The PDK used here is ASAP7 with modified .lib files: the timing, capacitance and power values were changed, while the .lef, .gds and wire RC files are unchanged. All results below are for the modified .lib, and differ from what the original PDK gives.

==> src/rtl/axi_burst_addr_gen_pkg.sv <==
// Shared AXI burst types and constants used by the burst address generator.
// Also provides the widest legal transfer size for a given data bus width.
package axi_burst_addr_gen_pkg;

  typedef enum logic [2:0] {
    SIZE_1B   = 3'd0,
    SIZE_2B   = 3'd1,
    SIZE_4B   = 3'd2,
    SIZE_8B   = 3'd3,
    SIZE_16B  = 3'd4,
    SIZE_32B  = 3'd5,
    SIZE_64B  = 3'd6,
    SIZE_128B = 3'd7
  } axi_burst_size;

  typedef enum logic [1:0] {
    BURST_FIXED = 2'b00,
    BURST_INCR  = 2'b01,
    BURST_WRAP  = 2'b10,
    BURST_RSVD  = 2'b11
  } axi_burst_type;

  localparam int unsigned AXI_4KB_BOUNDARY = 4096;

  function automatic int unsigned max_size(input int unsigned data_width);
    return $clog2(data_width / 8);
  endfunction

endpackage

==> src/rtl/axi_burst_addr_gen_beat_calc.sv <==
// Combinational next-beat address for FIXED/INCR/WRAP bursts.
// Arithmetic is modulo 2^ADDR_WIDTH by construction.
module axi_beat_addr_calc
  import axi_burst_addr_gen_pkg::*;
#(
  parameter int unsigned ADDR_WIDTH = 32
) (
  input  logic [ADDR_WIDTH-1:0] cur_addr,
  input  logic [ADDR_WIDTH-1:0] start_addr,
  input  logic [7:0]            len,
  input  axi_burst_size         size,
  input  axi_burst_type         burst,
  output logic [ADDR_WIDTH-1:0] next_addr
);

  localparam logic [ADDR_WIDTH-1:0] ONE = {{(ADDR_WIDTH-1){1'b0}}, 1'b1};

  logic [ADDR_WIDTH-1:0] bytes;
  logic [ADDR_WIDTH-1:0] size_mask;
  logic [ADDR_WIDTH-1:0] wrap_mask;
  logic [ADDR_WIDTH-1:0] incr_addr;

  always_comb begin
    bytes     = ONE << size;
    size_mask = bytes - ONE;
    wrap_mask = ((ADDR_WIDTH'(len) + ONE) << size) - ONE;
    // Align the current address first so an unaligned beat 0 snaps onto the size grid.
    incr_addr = (cur_addr & ~size_mask) + bytes;
    next_addr = start_addr;
    case (burst)
      BURST_INCR: next_addr = incr_addr;
      BURST_WRAP: next_addr = (cur_addr & ~wrap_mask) | (incr_addr & wrap_mask);
      default:    next_addr = start_addr;
    endcase
  end

endmodule

==> src/rtl/axi_burst_addr_gen.sv <==
// Expands one AXI burst command into per-beat addresses with valid/ready handshake.
// Illegal commands are still accepted and answered with a single error beat.
module axi_burst_addr_gen
  import axi_burst_addr_gen_pkg::*;
#(
  parameter int unsigned ADDR_WIDTH = 32,
  parameter int unsigned DATA_WIDTH = 64
) (
  input  logic                  clk_i,
  input  logic                  rst_i,
  input  logic                  cmd_valid_i,
  output logic                  cmd_ready_o,
  input  logic [ADDR_WIDTH-1:0] cmd_addr_i,
  input  logic [7:0]            cmd_len_i,
  input  logic [2:0]            cmd_size_i,
  input  logic [1:0]            cmd_burst_i,
  output logic                  beat_valid_o,
  input  logic                  beat_ready_i,
  output logic [ADDR_WIDTH-1:0] beat_addr_o,
  output logic [7:0]            beat_idx_o,
  output logic                  beat_last_o,
  output logic                  beat_err_o
);

  localparam logic [0:0] IDLE  = 1'b0;
  localparam logic [0:0] BURST = 1'b1;

  localparam int unsigned MAX_SIZE  = max_size(DATA_WIDTH);
  localparam int unsigned PAGE_BITS = $clog2(AXI_4KB_BOUNDARY);
  localparam logic [ADDR_WIDTH-1:0] ONE = {{(ADDR_WIDTH-1){1'b0}}, 1'b1};

  logic [0:0]            state;
  logic                  cmd_ready_q;
  logic                  beat_valid_q;
  logic [ADDR_WIDTH-1:0] beat_addr_q;
  logic [7:0]            beat_idx_q;
  logic                  beat_last_q;
  logic                  beat_err_q;
  logic [ADDR_WIDTH-1:0] start_q;
  logic [7:0]            len_q;
  axi_burst_size         size_q;
  axi_burst_type         burst_q;
  logic [ADDR_WIDTH-1:0] next_addr;

  logic [ADDR_WIDTH-1:0] cmd_bytes;
  logic [16:0]           page_off;
  logic [16:0]           span;
  logic                  wrap_len_ok;
  logic                  cmd_illegal;

  always_comb begin
    cmd_bytes   = ONE << cmd_size_i;
    span        = (17'(cmd_len_i) + 17'd1) << cmd_size_i;
    // Last byte is measured from the size-aligned start within its 4 KB page.
    page_off    = 17'(cmd_addr_i[PAGE_BITS-1:0] & ~(cmd_bytes[PAGE_BITS-1:0] - 1'b1));
    wrap_len_ok = (cmd_len_i == 8'd1) || (cmd_len_i == 8'd3) ||
                  (cmd_len_i == 8'd7) || (cmd_len_i == 8'd15);
    cmd_illegal = 1'b0;
    if (32'(cmd_size_i) > MAX_SIZE)
      cmd_illegal = 1'b1;
    if (cmd_burst_i == BURST_RSVD)
      cmd_illegal = 1'b1;
    if (cmd_burst_i == BURST_WRAP &&
        (!wrap_len_ok || |(cmd_addr_i & (cmd_bytes - ONE))))
      cmd_illegal = 1'b1;
    if (cmd_burst_i == BURST_INCR && (page_off + span) > 17'(AXI_4KB_BOUNDARY))
      cmd_illegal = 1'b1;
  end

  axi_beat_addr_calc #(
    .ADDR_WIDTH(ADDR_WIDTH)
  ) u_calc (
    .cur_addr  (beat_addr_q),
    .start_addr(start_q),
    .len       (len_q),
    .size      (size_q),
    .burst     (burst_q),
    .next_addr (next_addr)
  );

  always_ff @(posedge clk_i) begin
    if (rst_i) begin
      state        <= IDLE;
      cmd_ready_q  <= 1'b0;
      beat_valid_q <= 1'b0;
      beat_addr_q  <= '0;
      beat_idx_q   <= '0;
      beat_last_q  <= 1'b0;
      beat_err_q   <= 1'b0;
      start_q      <= '0;
      len_q        <= '0;
      size_q       <= SIZE_1B;
      burst_q      <= BURST_FIXED;
    end else begin
      case (state)
        IDLE: begin
          if (cmd_valid_i && cmd_ready_q) begin
            state        <= BURST;
            cmd_ready_q  <= 1'b0;
            beat_valid_q <= 1'b1;
            beat_addr_q  <= cmd_addr_i;
            beat_idx_q   <= '0;
            beat_err_q   <= cmd_illegal;
            beat_last_q  <= cmd_illegal || (cmd_len_i == 8'd0);
            start_q      <= cmd_addr_i;
            len_q        <= cmd_len_i;
            size_q       <= axi_burst_size'(cmd_size_i);
            burst_q      <= axi_burst_type'(cmd_burst_i);
          end else begin
            cmd_ready_q <= 1'b1;
          end
        end
        BURST: begin
          if (beat_ready_i) begin
            if (beat_last_q) begin
              state        <= IDLE;
              cmd_ready_q  <= 1'b1;
              beat_valid_q <= 1'b0;
              beat_last_q  <= 1'b0;
              beat_err_q   <= 1'b0;
            end else begin
              beat_addr_q <= next_addr;
              beat_idx_q  <= beat_idx_q + 8'd1;
              beat_last_q <= (beat_idx_q + 8'd1) == len_q;
            end
          end
        end
        default: state <= IDLE;
      endcase
    end
  end

  assign cmd_ready_o  = cmd_ready_q;
  assign beat_valid_o = beat_valid_q;
  assign beat_addr_o  = beat_addr_q;
  assign beat_idx_o   = beat_idx_q;
  assign beat_last_o  = beat_last_q;
  assign beat_err_o   = beat_err_q;

endmodule
==> config.mk <==
export PLATFORM = asap7
export DESIGN_NAME = axi_burst_addr_gen
export DESIGN_NICKNAME = d
export VERILOG_FILES = /design/src/rtl/axi_burst_addr_gen_pkg.sv /design/src/rtl/axi_burst_addr_gen_beat_calc.sv /design/src/rtl/axi_burst_addr_gen.sv
export SDC_FILE = /design/constraint.sdc
export NUM_CORES = 1
export LEC_CHECK = 0
export ABC_AREA = 0
export CORE_ASPECT_RATIO = 0.7
export CORE_UTILIZATION = 35
export CORNER = WC
export DETAILED_ROUTE_END_ITERATION = 8
export DONT_BUFFER_PORTS = 1
export PLACE_DENSITY = 0.5
export SLEW_MARGIN = 20
export SYNTH_ARGS = -nofsm -noshare
export SYNTH_HDL_FRONTEND = slang
export SYNTH_SLANG_ARGS = --single-unit
export WC_NLDM_LIB_FILES = /design/modified/asap7sc7p5t_AO_RVT_SS_nldm_211120.lib /design/modified/asap7sc7p5t_INVBUF_RVT_SS_nldm_220122.lib /design/modified/asap7sc7p5t_OA_RVT_SS_nldm_211120.lib /design/modified/asap7sc7p5t_SIMPLE_RVT_SS_nldm_211120.lib /design/modified/asap7sc7p5t_SEQ_RVT_SS_nldm_220123.lib
==> constraint.sdc <==
# times in ps, capacitances in fF
create_clock -name clk_i -period 1340 [get_ports clk_i]
set_input_delay 134 -clock clk_i [delete_from_list [all_inputs] [get_ports clk_i]]
set_output_delay 134 -clock clk_i [all_outputs]
set_load 3 [all_outputs]
==> asap7_excerpts/config.mk <==
# From asap7/config.mk (excerpt)
# A value set with ?= is a default, which the design's own settings replace.
export DONT_USE_CELLS          = *x1p*_ASAP7* *xp*_ASAP7*
export DONT_USE_CELLS          += SDF* ICG*
export IO_PLACER_H             ?= M4
export IO_PLACER_V             ?= M5
export MIN_ROUTING_LAYER       ?= M2
export MIN_CLK_ROUTING_LAYER   ?= M4
export MAX_ROUTING_LAYER       ?= M7
==> asap7_excerpts/tech.lef <==
# From asap7/lef/asap7_tech_1x_201209.lef (excerpt)
LAYER M2
  TYPE ROUTING ;
  DIRECTION HORIZONTAL ;
  WIDTH 0.018 ;
  PITCH 0.045 0.036 ;
END M2
LAYER M3
  TYPE ROUTING ;
  DIRECTION VERTICAL ;
  PITCH 0.036 ;
  WIDTH 0.018 ;
END M3
LAYER M4
  TYPE ROUTING ;
  DIRECTION HORIZONTAL ;
  PITCH 0.048 ;
  WIDTH 0.024 ;
END M4
LAYER M5
  TYPE ROUTING ;
  DIRECTION VERTICAL ;
  PITCH 0.048 ;
  WIDTH 0.024 ;
END M5
LAYER M6
  TYPE ROUTING ;
  DIRECTION HORIZONTAL ;
  PITCH 0.064 ;
  WIDTH 0.032 ;
END M6
LAYER M7
  TYPE ROUTING ;
  DIRECTION VERTICAL ;
  PITCH 0.064 ;
  WIDTH 0.032 ;
  TYPE ROUTING ;
  DIRECTION VERTICAL ;
END M7
# From asap7/lef/asap7sc7p5t_28_R_1x_220121a.lef (excerpt)
SITE asap7sc7p5t
  CLASS CORE ;
  SIZE 0.054 BY 0.270 ;
END asap7sc7p5t
==> asap7_excerpts/setRC.tcl <==
# From asap7/setRC.tcl (excerpt)
# kohm/um and fF/um, for estimates until the routed wires are extracted.
set_layer_rc -layer M2 -resistance 4.62311E-02 -capacitance 1.84542E-01
set_layer_rc -layer M3 -resistance 3.63251E-02 -capacitance 1.53955E-01
set_layer_rc -layer M4 -resistance 2.03083E-02 -capacitance 1.89434E-01
set_layer_rc -layer M5 -resistance 1.93005E-02 -capacitance 1.71593E-01
set_layer_rc -layer M6 -resistance 1.18619E-02 -capacitance 1.76146E-01
set_layer_rc -layer M7 -resistance 1.25311E-02 -capacitance 1.47030E-01
set_wire_rc -signal -resistance 3.23151E-02 -capacitance 1.73323E-01
set_wire_rc -clock -resistance 5.13971E-02 -capacitance 1.44549E-01
==> asap7_excerpts/modified/cells.lib <==
/* modified .lib: these are not the original PDK's values */
/* Excerpt of the modified library that the flow read. Cells: for some kinds of gate, the type with
   the most total area after synthesis. Some cells of the worst setup path after synthesis are
   included. Some of that path's arcs have their delay table, with only the index points near the
   path's slews and loads. Where several tables fit an arc's edges, the slowest sets its delay;
   tables that set no delay on this path are left out. Further tables are examples, with their first
   few index points only. All files have the units and conditions of the first. Everything else is
   left out. */
/* /design/modified/asap7sc7p5t_AO_RVT_SS_nldm_211120.lib (modified) */
library (asap7sc7p5t_AO_RVT_SS_nldm_211120) {
  delay_model : table_lookup;
  capacitive_load_unit (1,ff);
  leakage_power_unit : "1pW";
  time_unit : "1ps";
  voltage_unit : "1V";
  nom_voltage : 0.63;
  lu_table_template (delay_template_7x7_x1) {
    variable_1 : input_net_transition;
    variable_2 : total_output_net_capacitance;
  }
  cell (AO21x1_ASAP7_75t_R) {
    area : 0.08748;
    leakage_power () {
      value : 2584.82;
    }
    pin (Y) {
      direction : output;
      function : "(A1 * A2) + (B)";
    }
    pin (A1) {
      direction : input;
      capacitance : 0.370444;
    }
    pin (A2) {
      direction : input;
      capacitance : 0.380341;
    }
    pin (B) {
      direction : input;
      capacitance : 0.380982;
    }
  }
  cell (AO221x1_ASAP7_75t_R) {
    area : 0.1458;
    pin (Y) {
      direction : output;
      function : "(A1 * A2) + (B1 * B2) + (C)";
      timing () {
        related_pin : "B1";
        timing_sense : positive_unate;
        timing_type : combinational;
        when : "(A1 * !A2 * B2 * !C)";
        cell_fall (delay_template_7x7_x1) {
          index_1 ("10, 20, 40");
          index_2 ("0.72, 1.44");
          values ( \
            "37.3906, 42.2229", \
            "39.3755, 44.2178", \
            "44.1297, 48.9698" \
          );
        }
      }
    }
    pin (A1) {
      direction : input;
      capacitance : 0.314752;
    }
    pin (A2) {
      direction : input;
      capacitance : 0.291361;
    }
    pin (B1) {
      direction : input;
      capacitance : 0.348232;
    }
    pin (B2) {
      direction : input;
      capacitance : 0.324764;
    }
    pin (C) {
      direction : input;
      capacitance : 0.322484;
    }
  }
}
/* /design/modified/asap7sc7p5t_INVBUF_RVT_SS_nldm_220122.lib (modified) */
library (asap7sc7p5t_INVBUF_RVT_SS_nldm_211120) {
  lu_table_template (delay_template_7x7_x1) {
    variable_1 : input_net_transition;
    variable_2 : total_output_net_capacitance;
  }
  power_lut_template (power_template_7x7_x1) {
    variable_1 : input_transition_time;
    variable_2 : total_output_net_capacitance;
  }
  cell (BUFx2_ASAP7_75t_R) {
    area : 0.0729;
    leakage_power () {
      value : 1735.03;
    }
    pin (Y) {
      direction : output;
      function : "A";
      internal_power () {
        related_pin : "A";
        rise_power (power_template_7x7_x1) {
          index_1 ("5, 10, 20");
          index_2 ("1.44, 2.88, 5.76");
          values ( \
            "0.202662, 0.211893, 0.219117", \
            "0.199861, 0.208782, 0.216083", \
            "0.193696, 0.201256, 0.208964" \
          );
        }
      }
    }
    pin (A) {
      direction : input;
      capacitance : 0.491305;
    }
  }
  cell (BUFx6f_ASAP7_75t_R) {
    area : 0.1458;
    pin (Y) {
      direction : output;
      function : "A";
      timing () {
        related_pin : "A";
        timing_sense : positive_unate;
        timing_type : combinational;
        cell_fall (delay_template_7x7_x1) {
          index_1 ("5, 10, 20, 40");
          index_2 ("2.88, 5.76, 11.52");
          values ( \
            "25.7782, 29.4983, 35.6943", \
            "27.8576, 31.5074, 37.6495", \
            "31.689, 35.4118, 41.6219", \
            "39.2577, 43.0058, 49.1834" \
          );
        }
      }
    }
    pin (A) {
      direction : input;
      capacitance : 1.08566;
    }
  }
  cell (INVx1_ASAP7_75t_R) {
    area : 0.04374;
    leakage_power () {
      value : 664.729;
    }
    pin (Y) {
      direction : output;
      function : "!A";
      timing () {
        related_pin : "A";
        timing_sense : negative_unate;
        timing_type : combinational;
        cell_rise (delay_template_7x7_x1) {
          index_1 ("5, 10");
          index_2 ("0.72, 1.44, 2.88");
          values ( \
            "9.33987, 13.7459, 22.446", \
            "11.0032, 15.4396, 24.1496" \
          );
        }
      }
    }
    pin (A) {
      direction : input;
      capacitance : 0.44565;
    }
  }
}
/* /design/modified/asap7sc7p5t_OA_RVT_SS_nldm_211120.lib (modified) */
library (asap7sc7p5t_OA_RVT_SS_nldm_211120) {
  lu_table_template (delay_template_7x7_x1) {
    variable_1 : input_net_transition;
    variable_2 : total_output_net_capacitance;
  }
  power_lut_template (power_template_7x7_x1) {
    variable_1 : input_transition_time;
    variable_2 : total_output_net_capacitance;
  }
  cell (OA211x2_ASAP7_75t_R) {
    area : 0.11664;
    leakage_power () {
      value : 2132.48;
    }
    pin (Y) {
      direction : output;
      function : "(A1 * B * C) + (A2 * B * C)";
      timing () {
        related_pin : "A2";
        timing_sense : positive_unate;
        timing_type : combinational;
        cell_fall (delay_template_7x7_x1) {
          index_1 ("5, 10, 20");
          index_2 ("1.44, 2.88, 5.76");
          values ( \
            "31.1462, 35.0638, 41.2859", \
            "32.0042, 35.9182, 42.1098", \
            "33.5698, 37.4746, 43.6942" \
          );
        }
      }
      internal_power () {
        related_pin : "C";
        when : "(!A1 * A2 * B)";
        rise_power (power_template_7x7_x1) {
          index_1 ("5, 10, 20");
          index_2 ("1.44, 2.88, 5.76");
          values ( \
            "0.145646, 0.149463, 0.15489", \
            "0.144961, 0.148789, 0.154266", \
            "0.143755, 0.147887, 0.153288" \
          );
        }
      }
    }
    pin (A1) {
      direction : input;
      capacitance : 0.330338;
    }
    pin (A2) {
      direction : input;
      capacitance : 0.351424;
    }
    pin (B) {
      direction : input;
      capacitance : 0.266408;
    }
    pin (C) {
      direction : input;
      capacitance : 0.273864;
    }
  }
}
/* /design/modified/asap7sc7p5t_SIMPLE_RVT_SS_nldm_211120.lib (modified) */
library (asap7sc7p5t_SIMPLE_RVT_SS_nldm_211120) {
  lu_table_template (delay_template_7x7_x1) {
    variable_1 : input_net_transition;
    variable_2 : total_output_net_capacitance;
  }
  cell (AND2x2_ASAP7_75t_R) {
    area : 0.08748;
    leakage_power () {
      value : 3048.92;
    }
    pin (Y) {
      direction : output;
      function : "(A * B)";
    }
    pin (A) {
      direction : input;
      capacitance : 0.420646;
    }
    pin (B) {
      direction : input;
      capacitance : 0.460965;
    }
  }
  cell (AND4x1_ASAP7_75t_R) {
    area : 0.10206;
    pin (Y) {
      direction : output;
      function : "(A * B * C * D)";
      timing () {
        related_pin : "A";
        timing_sense : positive_unate;
        timing_type : combinational;
        cell_fall (delay_template_7x7_x1) {
          index_1 ("10, 20");
          index_2 ("0.72, 1.44");
          values ( \
            "16.1358, 19.0111", \
            "18.7089, 21.5891" \
          );
        }
      }
    }
    pin (A) {
      direction : input;
      capacitance : 0.519877;
    }
    pin (B) {
      direction : input;
      capacitance : 0.480285;
    }
    pin (C) {
      direction : input;
      capacitance : 0.47687;
    }
    pin (D) {
      direction : input;
      capacitance : 0.494892;
    }
  }
  cell (MAJx2_ASAP7_75t_R) {
    area : 0.13122;
    leakage_power () {
      value : 3417.13;
    }
    pin (Y) {
      direction : output;
      function : "(A * B) + (A * C) + (B * C)";
      timing () {
        related_pin : "A";
        timing_sense : positive_unate;
        timing_type : combinational;
        cell_rise (delay_template_7x7_x1) {
          index_1 ("5, 10, 20");
          index_2 ("1.44, 2.88");
          values ( \
            "32.3442, 38.3515", \
            "33.9001, 39.8907", \
            "37.1611, 43.1386" \
          );
        }
      }
    }
    pin (A) {
      direction : input;
      capacitance : 0.516968;
    }
    pin (B) {
      direction : input;
      capacitance : 0.972994;
    }
    pin (C) {
      direction : input;
      capacitance : 0.820838;
    }
  }
  cell (NAND2x1_ASAP7_75t_R) {
    area : 0.08748;
    leakage_power () {
      value : 1172.88;
    }
    pin (Y) {
      direction : output;
      function : "(!A) + (!B)";
      timing () {
        related_pin : "A";
        timing_sense : negative_unate;
        timing_type : combinational;
        cell_rise (delay_template_7x7_x1) {
          index_1 ("5, 10");
          index_2 ("0.72, 1.44, 2.88");
          values ( \
            "13.8885, 18.2924, 26.9145", \
            "15.414, 19.8557, 28.5137" \
          );
        }
      }
    }
    pin (A) {
      direction : input;
      capacitance : 0.786164;
    }
    pin (B) {
      direction : input;
      capacitance : 0.785777;
    }
  }
  cell (NOR2x1_ASAP7_75t_R) {
    area : 0.08748;
    leakage_power () {
      value : 1555.41;
    }
    pin (Y) {
      direction : output;
      function : "(!A * !B)";
      timing () {
        related_pin : "A";
        timing_sense : negative_unate;
        timing_type : combinational;
        cell_rise (delay_template_7x7_x1) {
          index_1 ("5, 10");
          index_2 ("0.72, 1.44, 2.88");
          values ( \
            "8.64571, 11.5288, 17.232", \
            "9.65762, 12.5621, 18.2887" \
          );
        }
      }
    }
    pin (A) {
      direction : input;
      capacitance : 0.930803;
    }
    pin (B) {
      direction : input;
      capacitance : 0.946097;
    }
  }
  cell (OR3x1_ASAP7_75t_R) {
    area : 0.08748;
    leakage_power () {
      value : 1790.59;
    }
    pin (Y) {
      direction : output;
      function : "(A) + (B) + (C)";
    }
    pin (A) {
      direction : input;
      capacitance : 0.439343;
    }
    pin (B) {
      direction : input;
      capacitance : 0.408722;
    }
    pin (C) {
      direction : input;
      capacitance : 0.409139;
    }
  }
  cell (OR5x1_ASAP7_75t_R) {
    area : 0.11664;
    pin (Y) {
      direction : output;
      function : "(A) + (B) + (C) + (D) + (E)";
      timing () {
        related_pin : "D";
        timing_sense : positive_unate;
        timing_type : combinational;
        cell_fall (delay_template_7x7_x1) {
          index_1 ("10, 20");
          index_2 ("1.44, 2.88, 5.76");
          values ( \
            "58.3178, 66.7019, 80.2672", \
            "59.7799, 68.172, 81.7163" \
          );
        }
      }
    }
    pin (A) {
      direction : input;
      capacitance : 0.386446;
    }
    pin (B) {
      direction : input;
      capacitance : 0.347791;
    }
    pin (C) {
      direction : input;
      capacitance : 0.346555;
    }
    pin (D) {
      direction : input;
      capacitance : 0.347579;
    }
    pin (E) {
      direction : input;
      capacitance : 0.377336;
    }
  }
  cell (XNOR2x2_ASAP7_75t_R) {
    area : 0.16038;
    leakage_power () {
      value : 4198.35;
    }
    pin (Y) {
      direction : output;
      function : "(A * B) + (!A * !B)";
    }
    pin (A) {
      direction : input;
      capacitance : 0.61349;
    }
    pin (B) {
      direction : input;
      capacitance : 0.583978;
    }
  }
  cell (XOR2x1_ASAP7_75t_R) {
    area : 0.17496;
    pin (Y) {
      direction : output;
      function : "(A * !B) + (!A * B)";
      timing () {
        related_pin : "B";
        timing_sense : positive_unate;
        timing_type : combinational;
        when : "!A";
        cell_fall (delay_template_7x7_x1) {
          index_1 ("20, 40");
          index_2 ("0.72, 1.44");
          values ( \
            "24.9487, 27.067", \
            "29.1498, 31.0914" \
          );
        }
      }
    }
    pin (A) {
      direction : input;
      capacitance : 0.957154;
    }
    pin (B) {
      direction : input;
      capacitance : 0.962384;
    }
  }
}
/* /design/modified/asap7sc7p5t_SEQ_RVT_SS_nldm_220123.lib (modified) */
library (asap7sc7p5t_SEQ_RVT_SS_nldm_220123) {
  lu_table_template (delay_template_7x7) {
    variable_1 : input_net_transition;
    variable_2 : total_output_net_capacitance;
  }
  power_lut_template (passive_power_template_7x1) {
    variable_1 : input_transition_time;
  }
  cell (DFFHQNx1_ASAP7_75t_R) {
    area : 0.2916;
    leakage_power () {
      value : 3526.03;
    }
    pin (QN) {
      direction : output;
      function : "IQN";
      timing () {
        related_pin : "CLK";
        timing_sense : non_unate;
        timing_type : rising_edge;
        cell_rise (delay_template_7x7) {
          index_1 ("5, 10, 20");
          index_2 ("0.72, 1.44, 2.88");
          values ( \
            "47.5365, 52.8089, 61.4423", \
            "48.7833, 54.0522, 62.6896", \
            "51.3227, 56.5881, 65.2223" \
          );
        }
      }
    }
    pin (CLK) {
      direction : input;
      capacitance : 0.41984;
      internal_power () {
        when : "(!D * !QN)";
        fall_power (passive_power_template_7x1) {
          index_1 ("5, 10");
          values ( \
            "0.455815, 0.453691" \
          );
        }
      }
    }
    pin (D) {
      direction : input;
      capacitance : 0.493242;
    }
    ff (IQN,IQNN) {
      clocked_on : "CLK";
      next_state : "!D";
    }
  }
}
The following results are with the modified .lib, not the original.
# After elaboration in Yosys (flattened, before gate mapping)
# Cells that the tools add are included.
totals:
  register_bits: 90
  input_bits: 49
  out_inout_bits: 44
classes:
  reduce_logical: 16
  addsub: 9
  muxes: 31
  magnitude_cmp: 2
  shift: 4
  eq_ne: 14
  bitwise_logic: 10
op_table:
  columns: ["operator", "n"]
  rows:
  - ["32-bit AND", 4]
  - ["32-bit one-hot mux with 2 select lines", 2]
  - ["32-bit two-way mux", 3]
  - ["32-bit by 1-bit subtractor with 32-bit output, second input constant", 3]
  - ["32-bit inverter", 2]
  - ["1-bit by 3-bit left shift with 32-bit output, first input constant", 2]
  - ["32-bit adder", 1]
  - ["32-bit bitwise OR", 1]
  - ["32-bit OR reduction", 1]
  - ["32-bit by 3-bit left shift with 32-bit output", 1]
  - ["8-bit two-way mux", 3]
  - ["8-bit by 1-bit adder with 9-bit output, second input constant", 2]
  - ["17-bit adder", 1]
  - ["12-bit by 17-bit AND with 17-bit output", 1]
  - ["17-bit by 13-bit > comparator with 1-bit output, second input constant", 1]
  - ["1-bit two-way mux", 17]
  - ["17-bit inverter", 1]
  - ["9-bit by 3-bit left shift with 17-bit output", 1]
  - ["8-bit one-hot mux with 2 select lines", 1]
  - ["12-bit by 1-bit subtractor with 13-bit output, second input constant", 1]
  - ["1-bit one-hot mux with 2 select lines", 5]
  - ["8-bit by 1-bit adder with 8-bit output, second input constant", 1]
  - ["8-bit by 1-bit equality test with 1-bit output, second input constant", 1]
  - ["8-bit by 2-bit equality test with 1-bit output, second input constant", 1]
  - ["other kinds (15)", 29]

# Logic depth before layout (Yosys ltp)
depth:
  ltp_word: 12
  depth_mapped: 16

# By module
# A second synthesis with hierarchy kept.
unflattened:
  cells_unflattened: 1246
  area_unflattened_um2: 140.405
by_module_without_submodules:
  columns: ["module", "area_per_inst_um2", "instances", "cells_per_inst"]
  rows:
  - ["axi_burst_addr_gen", 92.466, 1, 790]
  - ["axi_beat_addr_calc", 47.939, 1, 456]

# Least setup slack after synthesis
# OpenSTA, ideal clock, no wires.
synth_path:
  kind: "in2reg"
  startpoint: "input cmd_len_i[0]"
  endpoint: "register beat_err_q, in the netlist beat_err_o"
  stages: 16
  arrival_time_ps: 639.1
  setup_ps: 20.6
  path_slack_ps: 680.3
  path_buffers: 4
  cell_sequence: "BUFx6f AND4x1 BUFx6f XOR2x1 OA211x2 BUFx6f AO221x1 AO21x1 AO21x1 BUFx6f OR5x1 AO21x1 AO221x1 OA211x2 OA222x2 AOI221x1"
synth_between:
  elab_chain_len: 11
  word_cells_on_any_way: 19
  classes_between: "add/sub: 2; order compare: 1; eq/ne: 4; shift: 1; mux: 4; reduce/logical: 7"
synth_rtl:
  columns: ["element", "line", "source"]
  rows:
  - ["start, declared", "axi_burst_addr_gen.sv:14", "input logic [7:0] cmd_len_i,"]
  - ["branches (longest 8 deep; another with 17-bit adder)", null, null]
  - ["1-bit two-way mux (*)", "axi_burst_addr_gen.sv:66", "if (cmd_burst_i == BURST_INCR && (page_off + span) > 17'(AXI_4KB_BOUNDARY))"]
  - ["1-bit two-way mux (*)", "axi_burst_addr_gen.sv:97", "if (cmd_valid_i && cmd_ready_q) begin"]
  - ["1-bit one-hot mux with 2 select lines (*)", "axi_burst_addr_gen.sv:95", "case (state)"]
  - ["end signal, assigned", "axi_burst_addr_gen.sv:103", "beat_err_q <= cmd_illegal;"]
  - ["end, declared", "axi_burst_addr_gen.sv:38", "logic beat_err_q;"]
# Mark *: on every way between the ends. The select of a mux whose other input is x is not followed.
# A chain may end at the register's enable or synchronous reset.

# Final worst setup path
layout_path:
  startpoint: "register size_q[2]"
  endpoint: "register beat_addr_q[26], in the netlist beat_addr_o[26]"
layout_between:
  elab_chain_len: 11
  word_cells_on_any_way: 15
  classes_between: "add/sub: 3; shift: 2; mux: 4; bitwise: 6"
layout_rtl:
  columns: ["element", "line", "source"]
  rows:
  - ["start, declared", "axi_burst_addr_gen.sv:41", "axi_burst_size size_q;"]
  - ["start signal, assigned", "axi_burst_addr_gen.sv:107", "size_q <= axi_burst_size'(cmd_size_i);"]
  - ["1-bit by 3-bit left shift with 32-bit output", "axi_burst_addr_gen_beat_calc.sv:24", "bytes = ONE << size;"]
  - ["32-bit by 1-bit subtractor with 32-bit output", "axi_burst_addr_gen_beat_calc.sv:25", "size_mask = bytes - ONE;"]
  - ["32-bit inverter", "axi_burst_addr_gen_beat_calc.sv:28", "incr_addr = (cur_addr & ~size_mask) + bytes;"]
  - ["32-bit AND", "axi_burst_addr_gen_beat_calc.sv:28", null]
  - ["32-bit adder", "axi_burst_addr_gen_beat_calc.sv:28", null]
  - ["32-bit AND", "axi_burst_addr_gen_beat_calc.sv:32", "BURST_WRAP: next_addr = (cur_addr & ~wrap_mask) | (incr_addr & wrap_mask);"]
  - ["32-bit bitwise OR", "axi_burst_addr_gen_beat_calc.sv:32", null]
  - ["32-bit one-hot mux with 2 select lines (*)", "axi_burst_addr_gen_beat_calc.sv:30", "case (burst)"]
  - ["32-bit two-way mux (*)", "axi_burst_addr_gen.sv:115", "if (beat_last_q) begin"]
  - ["32-bit two-way mux (*)", "axi_burst_addr_gen.sv:114", "if (beat_ready_i) begin"]
  - ["32-bit one-hot mux with 2 select lines (*)", "axi_burst_addr_gen.sv:95", null]
  - ["end signal, assigned", "axi_burst_addr_gen.sv:101", "beat_addr_q <= cmd_addr_i;"]
  - ["end signal, assigned", "axi_burst_addr_gen.sv:122", "beat_addr_q <= next_addr;"]
  - ["end, declared", "axi_burst_addr_gen.sv:35", "logic [ADDR_WIDTH-1:0] beat_addr_q;"]
# Every way passes the cells marked *; elsewhere a longest branch is shown, timed or not. The select of a mux whose other input is x is not followed.

# The excerpt's cells in the synthesized netlist
synth_cells_by_type:
  columns: ["cell_type", "n", "total_area_um2"]
  rows:
  - ["DFFHQNx1", 90, 26.244]
  - ["BUFx2", 146, 10.643]
  - ["OA211x2", 91, 10.614]
  - ["XNOR2x2", 56, 8.981]
  - ["NAND2x1", 101, 8.835]
  - ["AO21x1", 81, 7.086]
  - ["OR3x1", 60, 5.249]
  - ["INVx1", 97, 4.243]
  - ["NOR2x1", 47, 4.112]
  - ["AND2x2", 45, 3.937]
  - ["AO221x1", 22, 3.208]
  - ["AND4x1", 14, 1.429]
  - ["OR5x1", 11, 1.283]
  - ["BUFx6f", 5, 0.729]
  - ["MAJx2", 3, 0.394]
  - ["XOR2x1", 1, 0.175]
  - ["other types (24)", 311, 38.418]
  - ["total", 1181, 135.579]

# Cell delays on the worst setup path before layout
# OpenSTA, ideal clock, no wires.
synth_path_start:
  kind: "in2reg"
  port_arrival_ps: 134.0
synth_path_arcs:
  columns: ["cell_type", "arc", "edges", "in_slew_ps", "fanout", "load_fF", "arc_delay_ps"]
  rows:
  - ["BUFx6f", "A->Y", "fall->fall", 0.0, 7, 4.80, 26.2]
  - ["AND4x1", "A->Y", "fall->fall", 17.0, 1, 1.08, 19.4]
  - ["BUFx6f", "A->Y", "fall->fall", 11.8, 10, 6.74, 33.3]
  - ["XOR2x1", "B->Y", "fall->fall", 20.5, 2, 0.75, 25.1]
  - ["OA211x2", "A2->Y", "fall->fall", 12.3, 1, 1.08, 31.4]
  - ["BUFx6f", "A->Y", "fall->fall", 14.5, 7, 3.64, 30.6]
  - ["AO221x1", "B1->Y", "fall->fall", 14.9, 2, 1.12, 41.1]
  - ["AO21x1", "A1->Y", "fall->fall", 20.6, 1, 0.37, 28.0]
  - ["AO21x1", "A1->Y", "fall->fall", 10.8, 1, 1.08, 29.6]
  - ["BUFx6f", "A->Y", "fall->fall", 16.5, 5, 3.45, 31.1]
  - ["OR5x1", "D->Y", "fall->fall", 14.5, 3, 1.62, 60.0]
  - ["AO21x1", "A1->Y", "fall->fall", 27.1, 1, 0.31, 29.5]
  - ["AO221x1", "A1->Y", "fall->fall", 10.2, 1, 0.27, 36.7]
  - ["OA211x2", "C->Y", "fall->fall", 13.0, 1, 0.37, 34.1]
  - ["OA222x2", "C1->Y", "fall->fall", 12.2, 2, 1.30, 31.7]
  - ["AOI221x1", "B2->Y", "fall->rise", 13.2, 1, 0.49, 17.4]
synth_path_end:
  arrival_time_ps: 639.1
  t_required_ps: 1319.4
  path_slack_ps: 680.3

The following results are with the modified .lib, not the original.
==> run metrics <==
Layout fillers=1823; placement row count=60; number of antenna-violating nets in the routed design=0; Tightest Hold Check Type=primary input to flop; minimum clock period=643.6 ps; Ys Warns=1; count leader, synth=BUFx2; hold path depth=1; clk slew on worst S/H paths=34 ps; Area after DPL=128.0 µm²; Final setup viols=0; Clock Sinks=90; CTS tree=done; Via Count=10.24k; P per Cell Area=1654 nW/µm²; ys flop type=DFFHQNx1; wire per inst=3.001 µm; die area=471.4 µm²; I/O pin cnt=93; Final Cell Area=131.1 µm²; overall routing resource usage=8.795%; FF-to-FF path depth=12; final wirelength=3505 µm; cell count after synthesis=1181; DR DRC count=0; endpoint of the worst hold path=start_q[22]; CP endpoint kind=flop; total of max-cap violations=0; Tcrit/Tclk final=48.03%; First-pass DRT Iterations=4; core footprint=380.5 µm²; PortBufs=0; DR vias/cell=8.767; Core Util, Final=34.46%; Post-CTS Resized=0; Setup crit start=size_q[2]; number of buffers created by CTS=9; Synth-to-Final Area Change=-3.279%; hpwl dp=2645 µm; critical path class=flop to flop; Synth cell types=40; Post-synth top cells=BUFx2, NAND2x1, INVx1; Critical R2R Launch=size_q[2]; largest net degree at the start of global routing=62; Worst Max-Slew Pin Slew=242.1 ps; Fin Setup TNS=0 ps; Final nets=1092; HP Start=rst_i; Seq cells post-synth=90; Pwr Total=0.2169 mW; Area contributors post-synth=DFFHQNx1, BUFx2, OA211x2, XNOR2x2, NAND2x1; Avg Cell Area, Syn=0.1148 µm²; share of layout cells above drive strength 1=32.44%; Root Driver=BUFx8; FF-to-FF setup slack=696 ps; Post-Syn Area=135.6 µm²; register area share after synthesis=19.36%; area leader, netlist=DFFHQNx1; Max transition margin=24.35%; Peak VDD IR=684.5 µV; GPL Wtd Cong=0.5837; worst endpoint required time=1415 ps; final hold violations=0; Critical R2R Capture=beat_addr_o[26]; H-tree depth=3; final clock skew=6.738 ps; initial core utilization=35.63%; RSZ-0062 raised after global routing=false; grt total ovfl=0; crit path max fanout=31; first-pass GRT wire length=5155 µm; vias in the first global route=8501; Hold Buf Count CTS=0; Die W=25.52 µm; critical path arrival=719 ps; ys async rst share=0%; setup bufs post-CTS=0; outcome=finished, final reports clean; post-synth net total=1230; maximum clock rate=1.554 GHz; Startpoint Class=flop; antenna cells=0; die height=18.47 µm; Clock Path Buffers=2; Slew Viols, Final=0; leakage=1845 nW; DRT iter0 DRCs=314; latest clock arrival within the worst-skew pair=92 ps; top-area cell type share of the netlist area=19.36%
==> through the flow <==
step	hold WS (ps)	setup slack (ps)	std cells
2_1_floorplan	58.08	680.3	1181
3_3_place_gp	60.34	689.5	1152
3_5_place_dp	59.83	686.0	1152
4_1_cts	29.40	682.7	1168
5_1_grt	29.19	670.6	1168
6_report	33.59	696.4	1168
==> cell type report <==
type	instances	area (µm²)	area share [%]
Sequential cell	90	26.24	20.01
Multi-Input combinational cell	838	93.28	71.14
Inverter	97	4.287	3.269
Clock buffer	10	1.837	1.401
Tap cell	120	3.499	2.668
Timing Repair Buffer	7	0.6707	0.5115
Clock inverter	6	1.312	1.001
==> layer usage <==
layer,wire length [µm],global-route usage (%)
M2,1607,24.04
M3,1423,14.42
M4,378,3.303
M5,95,1.671
M6,0,0
M7,0,0
==> worst max-delay path, cell delays in order, from the launching register on <==
cell and delay [ps]:
DFFHQNx1 154, INVx1 86, OR4x1 55, OA31x2 32
AOI211x1 32, OAI21x1 17, AO211x2 43, OR3x1 52
OR3x1 43, OR2x2 27, XNOR2x2 27, AO21x1 21
AO32x1 30
==> cells in the final DEF, fill, tap and decap left out, drive strengths merged, types with 4 or more instances in the layout <==
cell type | synthesis | layout
NAND2 | 102 | 102
OA21 | 43 | 43
NOR2 | 47 | 47
AO21 | 81 | 81
OR3 | 60 | 60
OA211 | 91 | 91
AOI21 | 33 | 33
XOR2 | 10 | 10
AO221 | 22 | 22
AO211 | 4 | 4
AND2 | 45 | 45
OAI21 | 29 | 29
AOI211 | 17 | 17
AND3 | 35 | 35
OA22 | 5 | 5
OR4 | 22 | 22
OR5 | 11 | 11
BUF | 156 | 17
DFFHQN | 90 | 90
AO22 | 5 | 5
OR2 | 37 | 37
NAND3 | 9 | 9
NOR3 | 6 | 6
XNOR2 | 56 | 56
AND4 | 14 | 14
AO31 | 9 | 9
INV | 97 | 100
AO32 | 15 | 15
AND5 | 10 | 10
OA31 | 9 | 9
==> cell families after synthesis <==
logic type	count (synthesis)	share of synthesized area [%]
buffers and inverters	253	11.84
DFF	90	19.36
and+or+nand+nor	398	27.50
AOI/OAI and AO/OA	371	33.20
adders and majority gates	3	0.2904
xor gates and xnor gates	66	7.818
==> worst max-delay path by stage <==
stage,to,slack (ps)
after detailed placement,beat_err_o,686
final,beat_addr_o[26],696
after global routing,beat_addr_o[26],671
after global placement,beat_err_o,689
after CTS,beat_addr_o[10],683
after floorplan,beat_err_o,680
==> where the power goes <==
group          switching [mW]  total (mW)  leakage, nW  internal, mW
logic                  0.0335      0.0789         1530        0.0439
clock network          0.0253      0.0594         45.6        0.0340
registers             0.00684      0.0785          270        0.0714
total                  0.0657       0.217         1850         0.149
==> flip-flops by register name (all words and copies together) (netlist names) <==
register,cells
state,1
beat_idx_o,8
start_q,32
cmd_ready_o,1
len_q,8
size_q,3
beat_valid_o,1
beat_addr_o,32
burst_q,2
beat_last_o,1
beat_err_o,1
Note: power is estimated with default switching activity, not from simulation.
